`src/rtl/multi_block_layer_scheduler.sv`:
```
// Round-robin layer fetch across NUM_BLOCKS ranges, CIM/NPU
// assignment against a per-round CIM budget, ordered dispatch.
module multi_block_layer_scheduler #(
    parameter int NUM_BLOCKS = 2,
    parameter int BUF_DEPTH  = 4,
    parameter int ADDR_W     = 32,
    parameter int DATA_W     = 32,
    parameter int LEN_W      = 8,
    localparam int BW = (NUM_BLOCKS > 1) ? $clog2(NUM_BLOCKS) : 1
) (
    input  logic                         clk_i,
    input  logic                         rst_i,
    input  logic [DATA_W-1:0]            npu_capability_i,
    input  logic [DATA_W-1:0]            cim_capability_i,
    input  logic [NUM_BLOCKS*ADDR_W-1:0] block_start_i,
    input  logic [NUM_BLOCKS*LEN_W-1:0]  block_length_i,
    input  logic                         schedule_valid_i,
    output logic                         schedule_ready_o,
    output logic                         cfg_req_o,
    output logic [ADDR_W-1:0]            cfg_addr_o,
    input  logic                         cfg_rvalid_i,
    input  logic [DATA_W-1:0]            cfg_rdata_i,
    output logic                         dispatch_valid_o,
    input  logic                         dispatch_ready_i,
    output logic [BW-1:0]                dispatch_block_o,
    output logic [ADDR_W-1:0]            dispatch_addr_o,
    output logic [DATA_W-1:0]            dispatch_cost_o,
    output logic                         dispatch_target_o,
    output logic                         dispatch_err_o,
    output logic                         dispatch_last_o,
    output logic                         busy_o,
    output logic                         done_o
);

    localparam int CW = $clog2(BUF_DEPTH + 1);
    localparam int IW = (BUF_DEPTH > 1) ? $clog2(BUF_DEPTH) : 1;

    typedef enum logic [1:0] {IDLE, LOAD, COMPARE, DISPATCH} state_t;

    state_t            state_q;
    logic              ready_q;
    logic              done_q;
    logic              req_q;
    logic [ADDR_W-1:0] addr_q;
    logic [BW-1:0]     rblk_q;
    logic [BW-1:0]     last_q;
    logic [DATA_W-1:0] npu_cap_q;
    logic [DATA_W-1:0] cim_cap_q;
    logic [DATA_W-1:0] rem_q;
    logic [CW-1:0]     cnt_q;
    logic [IW-1:0]     idx_q;
    logic              valid_q;

    logic [ADDR_W-1:0] start_q [NUM_BLOCKS];
    logic [LEN_W-1:0]  len_q   [NUM_BLOCKS];
    logic [LEN_W-1:0]  ptr_q   [NUM_BLOCKS];

    logic [BW-1:0]     buf_blk  [BUF_DEPTH];
    logic [ADDR_W-1:0] buf_addr [BUF_DEPTH];
    logic [DATA_W-1:0] buf_cost [BUF_DEPTH];
    logic              buf_tgt  [BUF_DEPTH];
    logic              buf_err  [BUF_DEPTH];

    logic [NUM_BLOCKS-1:0] rem_vec;
    logic                  any_rem;
    logic                  found;
    logic [BW-1:0]         sel;
    logic                  lens_zero;
    logic                  idx_last;
    logic [DATA_W-1:0]     cur_cost;

    // Pick the lowest pending block above the last served one, else wrap.
    always_comb begin
        rem_vec = '0;
        for (int i = 0; i < NUM_BLOCKS; i++)
            rem_vec[i] = ptr_q[i] < len_q[i];
        any_rem = |rem_vec;
        sel     = '0;
        found   = 1'b0;
        for (int i = NUM_BLOCKS - 1; i >= 0; i--) begin
            if (rem_vec[i] && BW'(i) > last_q) begin
                sel   = BW'(i);
                found = 1'b1;
            end
        end
        if (!found) begin
            for (int i = NUM_BLOCKS - 1; i >= 0; i--)
                if (rem_vec[i]) sel = BW'(i);
        end
    end

    always_comb begin
        lens_zero = 1'b1;
        for (int i = 0; i < NUM_BLOCKS; i++)
            if (block_length_i[i*LEN_W +: LEN_W] != '0) lens_zero = 1'b0;
    end

    assign idx_last = (CW'(idx_q) == cnt_q - CW'(1));
    assign cur_cost = buf_cost[idx_q];

    always_ff @(posedge clk_i or posedge rst_i) begin
        if (rst_i) begin
            state_q   <= IDLE;
            ready_q   <= 1'b0;
            done_q    <= 1'b0;
            req_q     <= 1'b0;
            addr_q    <= '0;
            rblk_q    <= '0;
            last_q    <= '0;
            npu_cap_q <= '0;
            cim_cap_q <= '0;
            rem_q     <= '0;
            cnt_q     <= '0;
            idx_q     <= '0;
            valid_q   <= 1'b0;
            for (int i = 0; i < NUM_BLOCKS; i++) begin
                start_q[i] <= '0;
                len_q[i]   <= '0;
                ptr_q[i]   <= '0;
            end
            for (int i = 0; i < BUF_DEPTH; i++) begin
                buf_blk[i]  <= '0;
                buf_addr[i] <= '0;
                buf_cost[i] <= '0;
                buf_tgt[i]  <= 1'b0;
                buf_err[i]  <= 1'b0;
            end
        end else begin
            done_q <= 1'b0;
            unique case (state_q)
                IDLE: begin
                    ready_q <= 1'b1;
                    if (schedule_valid_i && ready_q) begin
                        npu_cap_q <= npu_capability_i;
                        cim_cap_q <= cim_capability_i;
                        last_q    <= BW'(NUM_BLOCKS - 1);
                        cnt_q     <= '0;
                        for (int i = 0; i < NUM_BLOCKS; i++) begin
                            start_q[i] <= block_start_i[i*ADDR_W +: ADDR_W];
                            len_q[i]   <= block_length_i[i*LEN_W +: LEN_W];
                            ptr_q[i]   <= '0;
                        end
                        if (lens_zero) begin
                            done_q <= 1'b1;
                        end else begin
                            ready_q <= 1'b0;
                            state_q <= LOAD;
                        end
                    end
                end
                LOAD: begin
                    if (req_q) begin
                        if (cfg_rvalid_i) begin
                            req_q                   <= 1'b0;
                            buf_blk[cnt_q[IW-1:0]]  <= rblk_q;
                            buf_addr[cnt_q[IW-1:0]] <= addr_q;
                            buf_cost[cnt_q[IW-1:0]] <= cfg_rdata_i;
                            ptr_q[rblk_q] <= ptr_q[rblk_q] + LEN_W'(1);
                            last_q        <= rblk_q;
                            cnt_q         <= cnt_q + CW'(1);
                        end
                    end else if (cnt_q == CW'(BUF_DEPTH) || !any_rem) begin
                        state_q <= COMPARE;
                        idx_q   <= '0;
                        rem_q   <= cim_cap_q;
                    end else begin
                        req_q  <= 1'b1;
                        addr_q <= start_q[sel] + ADDR_W'(ptr_q[sel]);
                        rblk_q <= sel;
                    end
                end
                COMPARE: begin
                    if (cur_cost <= rem_q) begin
                        buf_tgt[idx_q] <= 1'b1;
                        buf_err[idx_q] <= 1'b0;
                        rem_q          <= rem_q - cur_cost;
                    end else begin
                        buf_tgt[idx_q] <= 1'b0;
                        buf_err[idx_q] <= cur_cost > npu_cap_q;
                    end
                    if (idx_last) begin
                        state_q <= DISPATCH;
                        idx_q   <= '0;
                        valid_q <= 1'b1;
                    end else begin
                        idx_q <= idx_q + IW'(1);
                    end
                end
                DISPATCH: begin
                    if (valid_q && dispatch_ready_i) begin
                        if (idx_last) begin
                            valid_q <= 1'b0;
                            cnt_q   <= '0;
                            idx_q   <= '0;
                            if (any_rem) begin
                                state_q <= LOAD;
                            end else begin
                                state_q <= IDLE;
                                ready_q <= 1'b1;
                                done_q  <= 1'b1;
                            end
                        end else begin
                            idx_q <= idx_q + IW'(1);
                        end
                    end
                end
                default: state_q <= IDLE;
            endcase
        end
    end

    assign schedule_ready_o  = ready_q;
    assign cfg_req_o         = req_q;
    assign cfg_addr_o        = addr_q;
    assign dispatch_valid_o  = valid_q;
    assign dispatch_block_o  = valid_q ? buf_blk[idx_q]  : '0;
    assign dispatch_addr_o   = valid_q ? buf_addr[idx_q] : '0;
    assign dispatch_cost_o   = valid_q ? buf_cost[idx_q] : '0;
    assign dispatch_target_o = valid_q & buf_tgt[idx_q];
    assign dispatch_err_o    = valid_q & buf_err[idx_q];
    assign dispatch_last_o   = valid_q & idx_last & ~any_rem;
    assign busy_o            = state_q != IDLE;
    assign done_o            = done_q;

endmodule

```
`config.mk`:
```
export PLATFORM = ihp-sg13g2
export DESIGN_NAME = multi_block_layer_scheduler
export DESIGN_NICKNAME = d
export VERILOG_FILES = /design/src/rtl/multi_block_layer_scheduler.sv
export SDC_FILE = /design/constraint.sdc
export NUM_CORES = 1
export LEC_CHECK = 0
export CELL_PAD_IN_SITES_DETAIL_PLACEMENT = 1
export CELL_PAD_IN_SITES_GLOBAL_PLACEMENT = 1
export CORE_ASPECT_RATIO = 2
export CORE_UTILIZATION = 52
export DETAILED_ROUTE_END_ITERATION = 7
export DONT_BUFFER_PORTS = 1
export PLACE_DENSITY = 0.79
export SLEW_MARGIN = 10
export SYNTH_ARGS = -nofsm -noshare
export SYNTH_HDL_FRONTEND = slang
export SYNTH_SLANG_ARGS = --single-unit
export TNS_END_PERCENT = 1
```
`constraint.sdc`:
```
create_clock -name clk_i -period 12.08 [get_ports clk_i]
set_input_delay 0.604 -clock clk_i [delete_from_list [all_inputs] [get_ports clk_i]]
set_output_delay 0.604 -clock clk_i [all_outputs]
set_load 0.01 [all_outputs]
```
Word level (Yosys, flattened, before mapping)
Cells that the tools add are included.
{ "classes": {"add_sub_neg": 6, "n_lt_le_gt_ge": 12, "eq_ne": 16, "mux": 98, "n_bitwise": 15, "reduce_logical": 29} }
{ "ops": {"columns": ["operator", "n"], "rows": [
  ["2-to-1 mux 32 bit", 13],
  ["bitwise mux 128 bit", 2],
  ["binary-select mux 32 bit (select 2 bit)", 2],
  ["demux 32 bit (select 2 bit)", 1],
  ["case mux 32 bit (2 select lines)", 1],
  ["2-to-1 mux 8 bit", 7],
  ["2-to-1 mux 16 bit", 3],
  ["2-to-1 mux 1 bit", 34],
  ["adder 32 x 8 -> 32 bit", 1],
  ["> comparator 32 bit", 1],
  ["<= comparator 32 bit", 1],
  ["case mux 16 bit (2 select lines)", 1],
  ["subtractor 32 bit", 1],
  ["2-to-1 mux 2 bit", 11],
  ["!= test 2 bit (second input constant)", 11],
  ["AND reduction 4 bit", 5],
  ["bitwise mux 16 bit", 1],
  ["< comparator 8 bit", 2],
  ["nonzero test 8 bit", 2],
  ["2-to-1 mux 3 bit", 5],
  ["nonzero test 2 bit", 5],
  ["case mux 3 bit (3 select lines)", 1],
  ["adder 8 x 1 -> 8 bit (second input constant)", 1],
  ["bitwise AND 4 bit", 2],
  ["36 further kinds", 62]
]} }
{ "totals": {"ff_bits": 505, "input_bits": 181, "out_inout_bits": 105, "word_cells": 215} }

Logic depth before layout (Yosys ltp)
Gate-level depths: netlist of the first run.
{ "depth": {"word_depth": 9, "mapped_depth": 21, "ltp_nobuf": 13} }

Worst setup path after synthesis of the first run
Ideal clock, no wire load.
{ "synth_timing": {"kind": "reg-to-reg", "from": "reg idx_q[0]", "to": "reg rem_q[31]", "setup_time_ps": 139, "t_arrival_ps": 2202, "t_required_ps": 11941, "path_slack_ps": 9739, "path_stages_with_launch": 21, "path_buffers": 9, "synth_period_minus_slack_ps": 2341, "path_cell_list": "dfrbpq_1 -> buf_8 -> buf_16 -> mux4_1 -> buf_8 -> a22oi_1 -> nor4_2 -> or3_1 -> buf_2 -> a21o_2 -> buf_8 -> a21oi_2 -> o21ai_1 -> buf_4 -> o21ai_1 -> nand4_1 -> and2_1 -> buf_8 -> buf_16 -> buf_16 -> a221oi_1"} }
{ "synth_between": {"elab_chain_cells": 7, "word_cells_on_any_way": 10, "cone_classes": "1 x add/sub; 1 x order compare; 1 x eq/ne; 5 x mux; 1 x bitwise; 1 x reduce/logical"} }
{ "synth_lines": {"columns": ["item", "line_no", "text"], "rows": [
  ["from (decl)", "51", "logic [IW-1:0] idx_q;"],
  ["from (signal assigned)", "186", "idx_q <= idx_q + IW'(1);"],
  ["from (signal assigned)", "203", "idx_q <= idx_q + IW'(1);"],
  ["inverter 2 -> 3 bit (not written as such) (*)", "99", "assign cur_cost = buf_cost[idx_q];"],
  ["binary-select mux 32 bit (select 2 bit) (*)", "99", null],
  ["2-to-1 mux 32 bit (not written as such) (*) (2 in a row)", "99", null],
  ["subtractor 32 bit / <= comparator 32 bit (equally long branches)", "176, 173", null],
  ["2-to-1 mux 32 bit / != test 2 bit (equally long branches)", null, null],
  ["case mux 32 bit (2 select lines) / AND reduction 4 bit (equally long branches)", null, null],
  ["to (signal assigned)", "165", "rem_q <= cim_cap_q;"],
  ["to (signal assigned)", "176", "rem_q <= rem_q - cur_cost;"],
  ["to (decl)", "49", "logic [DATA_W-1:0] rem_q;"]
]} }
Mark *: on every way between the ends. The rest lies on a longest branch, timed or not. The select of a mux whose other input is x is not followed.
A chain may end at the register's enable or synchronous reset.

Worst setup path after layout of the first run
{ "layout_timing": {"from": "reg idx_q[0]", "to": "reg rem_q[25]"} }
The elaborated chain is that of the path after synthesis.

==> summary.txt, run 1 <==
Outcome
  • Outcome: complete, but fails checks
  • Violations in the final reports: fanout limit

Global route
  • Total routing resource utilization after global routing: about an eighth
  • Vias in the first global route: between 15,000 and 20,000
  • Global-route congestion overflow total: 0
  • Maximum number of pins on one net before global-route repair: 17
  • Initial antenna violation count: 0
  • Global-route wire length before repair: between 150 and 200 mm

Pwr
  • Worst supply voltage drop on vdd: between 1.5 and 2 mV
  • Static leakage power: approximately 2700 nW
  • Areal power density over the cells: ~150 nW/µm²

Worst setup path
  • CP max-delay cell: sg13g2_buf_1
  • CP peak stage delay: ~400 ps
  • R2r worst-path depth: 18
  • Data required time of the critical path: about 12,000 ps
  • Kind of start point of the critical path: flop
  • Data arrival time of the critical path: 4290 ps
  • Most numerous cell on the critical path: sg13g2_buf_1
  • Cell count along the critical path: 18
  • Crit path max-delay family: buffers and inverters
  • Worst path buffer plus inverter count: 6
  • Worst setup path category: flop to flop
  • Top fanout value on the critical path: 8
  • Ordered cell list for the critical path: buf_1, buf_1, buf_1, mux4_1, nand2b_1, a21oi_1, a221oi_1, nor2_2, a21o_1, o21ai_1, o21ai_1, nand4_1, and2_1, buf_1, buf_1, buf_1, or4_1, nand4_1
  • Capturing element type of the critical path: flop

Synth
  • Post-synth net total: around 2,700
  • Synthesized instance count: 2,557
  • Yosys top cell by area: sg13g2_dfrbpq_1
  • Sequential share of the synthesized area: between 50% and 60%
  • Prevailing post-synth register cell: sg13g2_dfrbpq_1
  • Largest cells by area after synthesis: sg13g2_dfrbpq_1 50%, sg13g2_mux2_1 15%, sg13g2_mux4_1 5.2%
  • Count of state elements after synthesis: ~510
  • Syn. warnings: 1
  • Distinct cells, synth: 39
  • Portion of synthesized cell area occupied by the leading cell type: between 50% and 60%
  • Post-synthesis cell area: between 40,000 and 50,000 µm²
  • Average cell area after synthesis: approximately 19 µm²

Timing
  • Post-layout min period: between 4000 and 5000 ps
  • RSZ-0062 raised after global routing: no
  • Final max-slew violation count: 0
  • Fin Clk Skew: 14.8 ps
  • Total negative slack for setup checks: 0 ps
  • Share of the cycle needed by the critical path after routing: approximately 34%
  • Headroom to the max-slew limit: 76.6%
  • Count of endpoints failing setup in the final report: 0
  • Max Clk Rate: approximately 240 MHz
  • Number of max-fanout violations in the final report: 1
  • Final-report hold violation count: 0
  • Worst Max-Slew Pin Slew: between 500 and 600 ps

Detailed routing
  • Mean routed wirelength per cell: about 42 µm
  • Iteration count of the initial detailed-routing pass: 5
  • Metal4 layer wire length in the routed design: approximately 5.6 mm
  • Final WL: 110 mm
  • Remaining routing DRC violations: 0
  • Number of DRC markers after the initial detailed-route iteration: 1,461
  • Routed Antenna Nets: 0
  • Metal2 Routed Length: 63.2 mm
  • Metal3 wire len: a little over 40 mm
  • Routed vias/inst: ~7.5
  • Count of vias placed by the detailed router: 19,700

Clocking
  • Clock tree from TritonCTS: done
  • Worst skew pair latency: 330 ps
  • Total clock buffers created by CTS: between 80 and 90
  • Clock H-tree levels: 4
  • Number of buffers on the longest clock path: 3
  • Clock sink count: around 500
  • CTS-repair resized insts: 0
  • Clock transition at path regs: ~30 ps
  • Post-CTS repair timing setup buffer count: 0
  • Root Driver: sg13g2_buf_16
  • Hold Buf Count CTS: 0

Placement
  • GP Congestion: roughly 0.55
  • Post-DP Area: 48,600 µm²
  • Buffers added on ports: 0
  • Detailed-placement wirelength estimate: 87.9 mm

Worst hold path
  • Hold Path Class: flop to flop
  • Hold Path Stages: 2

Final layout
  • Net count, final: between 2,000 and 3,000
  • Post-Layout Inst Area: approximately 52,000 µm²
  • Share of the core filled with cells: a little under three fifths
  • Total area of multi-input combinational cells: approximately 21,000 µm²
  • Share of cells above drive strength 1: roughly 3.9%
  • Most common cell after layout, fill and taps aside: sg13g2_dfrbpq_1
  • Sequential cell area: between 20,000 and 25,000 µm²
  • Most used cells in the layout excluding fill and tap cells: 505 x sg13g2_dfrbpq_1, 409 x sg13g2_mux2_1, 260 x sg13g2_buf_1, 238 x sg13g2_o21ai_1, 183 x sg13g2_nand2_1
  • Area growth from synthesis to layout: 6.07%
  • Number of inserted diodes: 0
  • Layout fillers: approximately 5,600

Flow run
  • Max-capacitance violation count: 0

Floorplanning
  • Initial core utilization: 52.6%
  • Width of the die: approximately 250 µm
  • Number of rows created at floorplan: approximately 110
  • Number of tapcells: 0
  • I/O Pins: between 200 and 300
  • Vertical die dimension: about 470 µm
  • Die area: roughly 120,000 µm²
  • Total core area: around 94,000 µm²
## final timing paths
kind / start / endpoint / slack [ps]
hold reg to reg: buf_addr[107] / buf_addr[107] / 300
hold / removal: buf_addr[107] / buf_addr[107] / 300
max in group asynchronous: rst_i / buf_cost[101] / 9670
min in group asynchronous: rst_i / len_q[9] / 530
setup / recovery: idx_q[0] / rem_q[25] / 7970
setup reg to reg: idx_q[0] / rem_q[25] / 7970
## flip-flops by register name (all words and copies together) (netlist names), 2 cells and up
name and flops:
buf_addr 128, buf_blk 4, buf_cost 128, buf_err 4
buf_tgt 4, cfg_addr_o 32, cim_cap_q 32, cnt_q 3
idx_q 2, len_q 16, npu_cap_q 32, ptr_q 16
rem_q 32, start_q 64, state_q 2
## power by group
| group | internal (mW) | total (mW) | switching, mW |
|---|---|---|---|
| sequential | 3.33 | 3.75 | 0.420 |
| combinational | 1.24 | 2.76 | 1.52 |
| clock | 0.986 | 1.49 | 0.503 |
| total | 5.56 | 8.00 | 2.44 |
## area by class of cell
cell class / count / area share, %
Inverter: 108 / 1.13
Clock inverter: 1 / 0.0104
Sequential cell: 505 / 47.3
Clock buffer: 82 / 7.11
Timing Repair Buffer: 260 / 3.61
Multi-Input combinational cell: 1663 / 40.8
## logic make-up after synthesis
logic type | count (synthesis) | synth area share, %
xor gates and xnor gates | 79 | 2.33
muxes | 476 | 20.2
AOI/OAI and AO/OA | 416 | 8.29
DFF | 505 | 50.2
and+or+nand+nor | 692 | 12.4
buffers and inverters | 389 | 6.52
## synth_stat cells (all sizes together) (10+ instances only)
library cell  number
a21o              24
a21oi             86
a221oi            16
a22oi             52
and2             100
and3              10
buf              281
dfrbpq           505
inv              108
mux2             409
mux4              67
nand2            187
nand2b            55
nand3             75
nand3b            22
nand4             26
nor2              98
nor2b             18
nor3              44
nor4              23
o21ai            238
or2               14
xnor2             62
xor2              17
## per-stage QoR
stage	setup WS (ps)	power, mW	instances	hold WS (ps)
floorplan	2790	5.92	2557	262
global placement	8130	6.36	2536	287
detailed placement	8040	6.49	2536	299
CTS	8100	8.01	2619	274
global route	7770	8.39	2619	281
finish	7970	8.00	2619	304
## layer usage
layer   part of all wire [%]  global-route usage (%)  vias up
Metal5                0.0045                       0        -
Metal4                   5.0                   0.451        2
Metal3                    38                    15.7      641
Metal2                    57                    34.0     9589
Metal1                     -                       -     9474
## tightest hold or removal path: stages (launching register included)
cell,delay (ps)
sg13g2_dfrbpq_1,180
sg13g2_nand2_1,40
sg13g2_o21ai_1,40
Power figures use the tool's default switching activity.
==> run 2, diff against run 1 <==
ABC_AREA = 1   (was unset)
CORE_UTILIZATION = 50   (was 52)
PLACE_DENSITY = 0.8   (was 0.79)
clock period = 4.2 ns   (was 12.08 ns; I/O delays follow)
==> summary.txt, run 2 <==
Outcome
  • Outcome: complete, but fails checks (unchanged)
  • Violations in the final reports: fanout limit (unchanged)

Worst setup path
  • CP max-delay cell: sg13g2_o21ai_1 (was sg13g2_buf_1)
  • Worst setup path category: flop to flop (unchanged)
  • Data arrival time of the critical path: 4170 ps (was 4290 ps)
  • Most numerous cell on the critical path: sg13g2_nand2_2 (was sg13g2_buf_1)
  • Capturing element type of the critical path: flop (unchanged)
  • Kind of start point of the critical path: flop (unchanged)
  • Data required time of the critical path: 4410 ps (was 12,260 ps)
  • Top fanout value on the critical path: 8 (unchanged)
  • CP peak stage delay: 200 ps (was 400 ps)

Placement
  • GP Congestion: 0.524 (was 0.546)
  • Post-DP Area: 46,400 µm² (was 48,600 µm²)
  • Buffers added on ports: 0 (unchanged)
  • Detailed-placement wirelength estimate: 94.3 mm (was 87.9 mm)
  • DP Worst Slack: 118 ps (was 8040 ps)
  • Number of placed instances, taps included: 3,069 (was 2,536)

Detailed routing
  • Metal3 wire len: 43.5 mm (was 41.4 mm)
  • Top routing layer used: Metal5 (unchanged)
  • Final WL: 126 mm (was 110 mm)
  • Metal2 Routed Length: 72.8 mm (was 63.2 mm)
  • Routed vias/inst: 7.09 (was 7.52)
  • Routed Antenna Nets: 0 (unchanged)
  • Mean routed wirelength per cell: 38.1 µm (was 42.0 µm)
  • Metal4 layer wire length in the routed design: 10.1 mm (was 5.55 mm)
  • Iteration count of the initial detailed-routing pass: 5 (unchanged)
  • Count of vias placed by the detailed router: 23,500 (was 19,700)
  • Remaining routing DRC violations: 0 (unchanged)
  • Number of DRC markers after the initial detailed-route iteration: 1,762 (was 1,461)

Synth
  • Count of state elements after synthesis: 505 (unchanged)
  • Main combinational cell family by area after synthesis: simple AND/OR/NAND/NOR gates (was multiplexers)
  • Average cell area after synthesis: 15.5 µm² (was 19.3 µm²)
  • Simple-gate portion of the synthesized area: 20.2% (was 12.4%)
  • Commonest cells post-synth: 624 x sg13g2_nand2_1, 505 x sg13g2_dfrbpq_1, 477 x sg13g2_o21ai_1 (was 505 x sg13g2_dfrbpq_1, 409 x sg13g2_mux2_1, 238 x sg13g2_o21ai_1)
  • Compound-gate portion of the synthesized area: 14.9% (was 8.29%)
  • Syn. warnings: 1 (unchanged)
  • Distinct cells, synth: 36 (was 39)
  • Synthesized instance count: 2,955 (was 2,557)
  • Post-synth net total: 3,136 (was 2,738)
  • Post-synthesis cell area: 45,800 µm² (was 49,300 µm²)
  • Portion of synthesized cell area occupied by the leading cell type: 54.0% (was 50.2%)
  • Most instantiated library cell after synthesis: sg13g2_nand2_1 (was sg13g2_dfrbpq_1)
  • Yosys top cell by area: sg13g2_dfrbpq_1 (unchanged)
  • Largest cells by area after synthesis: sg13g2_dfrbpq_1 54%, sg13g2_nand2_1 9.9%, sg13g2_o21ai_1 9.4% (was sg13g2_dfrbpq_1 50%, sg13g2_mux2_1 15%, sg13g2_mux4_1 5.2%)
  • Sequential share of the synthesized area: 54.0% (was 50.2%)
  • Area share of xor/xnor cells in the synthesized design: 0.824% (was 2.33%)
  • Portion of netlist area occupied by mux cells: 2.81% (was 20.2%)
  • Prevailing post-synth register cell: sg13g2_dfrbpq_1 (unchanged)

Pwr
  • Areal power density over the cells: 210 nW/µm² (was 153 nW/µm²)
  • Fraction of power spent switching nets: 15.9% (was 30.5%)
  • Static leakage power: 2350 nW (was 2710 nW)
  • Fraction of power consumed by combinational cells: 3.2% (was 34.5%)
  • Internal Power: 9.34 mW (was 5.56 mW)
  • Switch Pwr: 1.77 mW (was 2.44 mW)
  • Worst supply voltage drop on vdd: 3.78 mV (was 1.89 mV)
  • Reg power frac: 57.5% (was 46.8%)
  • Relative contribution of the clock network to total power: 39.3% (was 18.6%)

Timing
  • Final-report hold violation count: 0 (unchanged)
  • Fin Clk Skew: 28.0 ps (was 14.8 ps)
  • Headroom to the max-slew limit: 76.8% (was 76.6%)
  • Post-layout min period: 3960 ps (was 4110 ps)
  • Fin worst setup slack: 240 ps (was 7970 ps)
  • Worst Max-Slew Pin Slew: 582 ps (was 588 ps)
  • Number of max-fanout violations in the final report: 1 (unchanged)
  • Final worst hold slack: 56.7 ps (was 304 ps)
  • Share of the cycle needed by the critical path after routing: 94.3% (was 34.0%)
  • Final max-slew violation count: 0 (unchanged)
  • Max Clk Rate: 253 MHz (was 243 MHz)
  • Count of endpoints failing setup in the final report: 0 (unchanged)

Floorplanning
  • Initial core utilization: 50.7% (was 52.6%)
  • Total core area: 90,400 µm² (was 93,700 µm²)
  • Number of rows created at floorplan: 112 (was 114)
  • Die area: 115,000 µm² (was 119,000 µm²)
  • Number of tapcells: 0 (unchanged)
  • Vertical die dimension: 463 µm (was 470 µm)
  • I/O Pins: 286 (unchanged)
  • Width of the die: 249 µm (was 253 µm)

Global route
  • Initial antenna violation count: 2 (was 0)
  • Global-route wire length before repair: 185 mm (was 164 mm)
  • Vias in the first global route: 22,900 (was 19,800)
  • Total routing resource utilization after global routing: 14.2% (was 12.0%)
  • Maximum number of pins on one net before global-route repair: 17 (unchanged)
  • Global-route congestion overflow total: 0 (unchanged)

Clocking
  • Clock sink count: 505 (unchanged)
  • Root Driver: sg13g2_buf_16 (unchanged)
  • Number of buffers on the longest clock path: 3 (unchanged)
  • Worst skew pair latency: 340 ps (was 330 ps)
  • Clock tree from TritonCTS: done (unchanged)
  • Clock transition at path regs: 20 ps (was 30 ps)
  • Clock H-tree levels: 4 (unchanged)
  • Total clock buffers created by CTS: 81 (unchanged)

Final layout
  • Area growth from synthesis to layout: 15.2% (was 6.07%)
  • Share of cells above drive strength 1: 6.56% (was 3.93%)
  • Final Instance Count excl. Fillers: 3,321 (was 2,619)
  • Most common cell after layout, fill and taps aside: sg13g2_nand2_1 (was sg13g2_dfrbpq_1)
  • Net count, final: 3,502 (was 2,800)
  • Share of the core filled with cells: 58.4% (was 55.8%)
  • Post-Layout Inst Area: 52,800 µm² (was 52,300 µm²)
  • Number of inserted diodes: 0 (unchanged)
  • Most used cells in the layout excluding fill and tap cells: 623 x sg13g2_nand2_1, 503 x sg13g2_dfrbpq_1, 477 x sg13g2_o21ai_1, 309 x sg13g2_buf_1, 276 x sg13g2_inv_1 (was 505 x sg13g2_dfrbpq_1, 409 x sg13g2_mux2_1, 260 x sg13g2_buf_1, 238 x sg13g2_o21ai_1, 183 x sg13g2_nand2_1)
  • Largest registers ranked by flip-flop count: buf_addr: 128 flops, buf_cost: 128 flops, start_q: 64 flops (unchanged)

Flow run
  • Max-capacitance violation count: 0 (unchanged)

Worst hold path
  • Hold Path Class: primary input to flop (was flop to flop)
[run 2: final timing paths]
check / endpoint / slack, ps / depth (start not counted) / startpoint
worst max-delay path: cfg_addr_o[29] / 240 / 35 / ptr_q[8]
worst min-delay path: len_q[14] / 60 / 2 / block_length_i[6]
worst max register to register: cfg_addr_o[29] / 240 / 35 / ptr_q[8]
worst min register to register: buf_addr[95] / 290 / 2 / buf_addr[95]
max in group asynchronous: buf_cost[93] / 2790 / 6 / rst_i
min in group asynchronous: dispatch_valid_o / 250 / 2 / rst_i
[run 2: per-layer routing]
layer	track usage (%)	vias to the layer above
Metal1	-	10900
Metal2	40.4	11600
Metal3	16.9	1052
Metal4	1.89	10
Metal5	0	-
[run 2: stage by stage]
| step | setup TNS, ps | power [mW] |
|---|---|---|
| floorplan | 0 | 6.61 |
| global placement | 0 | 6.68 |
| detailed placement | 0 | 6.69 |
| CTS | 0 | 11.0 |
| global route | -387 | 11.3 |
| finish | 0 | 11.1 |
[run 2: kinds of logic (layout without fill, tap and decap cells)]
kind of cell / after synthesis / in the layout
flip-flops: 505 / 505
multiplexers: 71 / 71
buffers and inverters: 479 / 845
AO/OA/AOI/OAI: 724 / 724
AND/OR/NAND/NOR: 1150 / 1150
XOR/XNOR: 26 / 26
[run 2: repair_timing]
| item | CTS | global route |
|---|---|---|
| setup endpoints to repair | 0 | 32 |
| hold endpoints to repair | 142 | 27 |
| hold buffers | 142 | 9 |
| gates resized for setup | 0 | 10 |
| setup buffers | 0 | 18 |
[run 2: power groups by stage]
stage / Clock [mW] / Combinational [mW] / Sequential (mW)
floorplan: 0 / 0.155 / 6.46
global placement: 0 / 0.250 / 6.43
detailed placement: 0 / 0.258 / 6.43
CTS: 4.31 / 0.343 / 6.38
global route: 4.53 / 0.388 / 6.38
finish: 4.36 / 0.360 / 6.38
[run 2: critical path, delay by kind of cell (launching register included)]
| family | cells | cell delay (ps) |
|---|---|---|
| buffers and inverters | 4 | 460 |
| XOR/XNOR | 1 | 140 |
| AO/OA/AOI/OAI | 5 | 580 |
| flip-flops | 1 | 190 |
| AND/OR/NAND/NOR | 25 | 2450 |
[run 2: cell type report]
cell class                      instances  area (µm²)
Clock inverter                          1        5.44
Clock buffer                           82        3720
Multi-Input combinational cell       1971       17800
Inverter                              285        1620
Sequential cell                       505       24700
Fill cell                            5815       37600
Timing Repair Buffer                  477        4900
==> run 3, diff against run 2 <==
CORE_MARGIN = 18   (was unset)
==> summary.txt, run 3 (synthesis results as in run 2) <==
Flow run
  • Max-capacitance violation count: 0 (unchanged)

Worst setup path
  • Capturing element type of the critical path: flop (unchanged)
  • CP max-delay cell: sg13g2_dfrbpq_1 (was sg13g2_o21ai_1)
  • Top fanout value on the critical path: 8 (unchanged)
  • Worst setup path category: flop to flop (unchanged)
  • Terminus of the critical flop-to-flop path: cfg_addr_o[29] (unchanged)
  • Setup slack of the worst register-to-register path: 270 ps (was 240 ps)
  • Most numerous cell on the critical path: sg13g2_nand2_2 (unchanged)
  • Startpoint of the worst-slack reg-to-reg timing path: ptr_q[8] (unchanged)
  • Data required time of the critical path: 4410 ps (about the same)
  • Data arrival time of the critical path: 4140 ps (was 4170 ps)
  • R2r worst-path depth: 35 (unchanged)
  • CP peak stage delay: 230 ps (was 200 ps)
  • Kind of start point of the critical path: flop (unchanged)

Timing
  • RSZ-0062 raised after global routing: yes
  • Final-report hold violation count: 0 (unchanged)
  • Post-layout min period: 3930 ps (was 3960 ps)
  • Share of the cycle needed by the critical path after routing: 93.6% (was 94.3%)
  • Fin worst setup slack: 269 ps (was 240 ps)
  • Headroom to the max-slew limit: 78.1% (was 76.8%)
  • Final max-slew violation count: 0 (unchanged)
  • Number of max-fanout violations in the final report: 1 (unchanged)
  • Count of endpoints failing setup in the final report: 0 (unchanged)
  • Max Clk Rate: 254 MHz (was 253 MHz)
  • Fin Clk Skew: 18.0 ps (was 28.0 ps)
  • Worst Max-Slew Pin Slew: 549 ps (was 582 ps)

Floorplanning
  • Number of rows created at floorplan: 113 (was 112)
  • Die area: 116,000 µm² (was 115,000 µm²)
  • Width of the die: 250 µm (was 249 µm)
  • Vertical die dimension: 464 µm (was 463 µm)
  • Total core area: 91,200 µm² (was 90,400 µm²)
  • Initial core utilization: 50.2% (was 50.7%)
  • Number of tapcells: 0 (unchanged)
  • I/O Pins: 286 (unchanged)

Worst hold path
  • Critical hold path startpoint: cfg_rdata_i[17] (was block_length_i[6])
  • End point of the most critical hold path: buf_cost[49] (was len_q[14])
  • Hold Path Class: primary input to flop (unchanged)
  • Hold Path Stages: 2 (unchanged)

Pwr
  • Worst supply voltage drop on vdd: 6.23 mV (was 3.78 mV)
  • Post-layout total power: 11.1 mW (about the same)
  • Fraction of power spent switching nets: 15.8% (was 15.9%)
  • Reg power frac: 57.6% (was 57.5%)
  • Fraction of power consumed by combinational cells: 3.2% (about the same)
  • Areal power density over the cells: 211 nW/µm² (was 210 nW/µm²)
  • Internal Power: 9.33 mW (was 9.34 mW)
  • Switch Pwr: 1.75 mW (was 1.77 mW)
  • Static leakage power: 2430 nW (was 2350 nW)
  • Relative contribution of the clock network to total power: 39.2% (was 39.3%)

Final layout
  • Most common cell after layout, fill and taps aside: sg13g2_nand2_1 (unchanged)
  • Most used cells in the layout excluding fill and tap cells: 624 x sg13g2_nand2_1, 504 x sg13g2_dfrbpq_1, 477 x sg13g2_o21ai_1, 298 x sg13g2_buf_1, 276 x sg13g2_inv_1 (was 623 x sg13g2_nand2_1, 503 x sg13g2_dfrbpq_1, 477 x sg13g2_o21ai_1, 309 x sg13g2_buf_1, 276 x sg13g2_inv_1)
  • Final Instance Count excl. Fillers: 3,304 (was 3,321)
  • Area growth from synthesis to layout: 14.8% (was 15.2%)
  • Largest registers ranked by flip-flop count: buf_addr: 128 flops, buf_cost: 128 flops, start_q: 64 flops (unchanged)
  • Share of cells above drive strength 1: 6.33% (was 6.56%)
  • Number of inserted diodes: 0 (unchanged)
  • Net count, final: 3,485 (was 3,502)

Global route
  • Initial antenna violation count: 4 (was 2)
  • Global-route wire length before repair: 182 mm (was 185 mm)
  • Vias in the first global route: 22,600 (was 22,900)
  • Maximum number of pins on one net before global-route repair: 17 (unchanged)
  • Total routing resource utilization after global routing: 13.8% (was 14.2%)
  • Global-route congestion overflow total: 0 (unchanged)

Placement
  • DP Worst Slack: 248 ps (was 118 ps)
  • Number of placed instances, taps included: 3,062 (was 3,069)
  • Buffers added on ports: 0 (unchanged)
  • GP Congestion: 0.536 (was 0.524)
  • Detailed-placement wirelength estimate: 92.1 mm (was 94.3 mm)

Clocking
  • Clock tree from TritonCTS: done (unchanged)
  • Total clock buffers created by CTS: 81 (unchanged)
  • Worst skew pair latency: 330 ps (was 340 ps)
  • Clock transition at path regs: 30 ps (was 20 ps)
  • Root Driver: sg13g2_buf_16 (unchanged)
  • Clock sink count: 505 (unchanged)
  • Clock H-tree levels: 4 (unchanged)
  • Number of buffers on the longest clock path: 3 (unchanged)

Detailed routing
  • Routed vias/inst: 7.03 (was 7.09)
  • Final WL: 124 mm (was 126 mm)
  • Number of DRC markers after the initial detailed-route iteration: 1,809 (was 1,762)
  • Metal2 Routed Length: 72.1 mm (was 72.8 mm)
  • Metal4 layer wire length in the routed design: 9.36 mm (was 10.1 mm)
  • Mean routed wirelength per cell: 37.6 µm (was 38.1 µm)
  • Remaining routing DRC violations: 0 (unchanged)
  • Top routing layer used: Metal5 (unchanged)
  • Metal3 wire len: 42.7 mm (was 43.5 mm)
  • Iteration count of the initial detailed-routing pass: 5 (unchanged)
  • Count of vias placed by the detailed router: 23,200 (was 23,500)
  • Routed Antenna Nets: 0 (unchanged)

Outcome
  • Outcome: complete, but fails checks (unchanged)
  • Violations in the final reports: fanout limit (unchanged)
## run 3: worst max-delay path by stage
| stage | start | end |
|---|---|---|
| global placement | idx_q[0] | rem_q[17] |
| CTS | ptr_q[9] | cfg_addr_o[29] |
| detailed placement | idx_q[0] | rem_q[19] |
| global route | ptr_q[9] | cfg_addr_o[31] |
| floorplan | idx_q[0] | rem_q[31] |
| finish | ptr_q[8] | cfg_addr_o[29] |
## run 3: worst max-delay path, delay by kind of cell, from the launching register on
family                 cells  cell delay, ps
AND/OR/NAND/NOR           24            2260
AO/OA/AOI/OAI              5             610
buffers and inverters      5             580
flip-flops                 1             230
XOR/XNOR                   1             140
## run 3: final cells by class
type	instances	area (µm²)
inverters	285	1620
multi-input cells	1971	17800
flip-flops and latches	505	24700
clock buffers	82	3720
fillers	5843	38600
repair buffers	460	4750
clock inverters	1	5.44
## run 3: layer usage
metal	up-vias	global-route usage [%]
Metal4	16	1.51
Metal2	11400	39.9
Metal5	-	0
Metal1	10800	-
Metal3	1011	16.4
## run 3: what timing repair did
item / in CTS / in global routing
hold endpoints to repair: 154 / 0
endpoints found under the setup margin: 0 / 31
hold buffers: 150 / 0
gates resized for setup: 0 / 3
setup buffers: 0 / 9
## run 3: power by group through the flow
stage / logic [mW] / clock network (mW) / registers (mW)
6_report: 0.352 / 4.35 / 6.38
5_1_grt: 0.377 / 4.53 / 6.38
3_3_place_gp: 0.247 / 0 / 6.43
4_1_cts: 0.347 / 4.31 / 6.38
2_1_floorplan: 0.155 / 0 / 6.46
3_5_place_dp: 0.257 / 0 / 6.43
## run 3: per-stage QoR
stage	utilization (%)	hold slack [ps]	setup TNS, ps	instance area [µm²]
final	57.7	78.6	0	52600
after global routing	57.7	8.38	-503	52600
after CTS	57.6	6.39	0	52500
after detailed placement	50.8	282	0	46300
after global placement	50.8	277	0	46300
after floorplan	-	266	0	45800
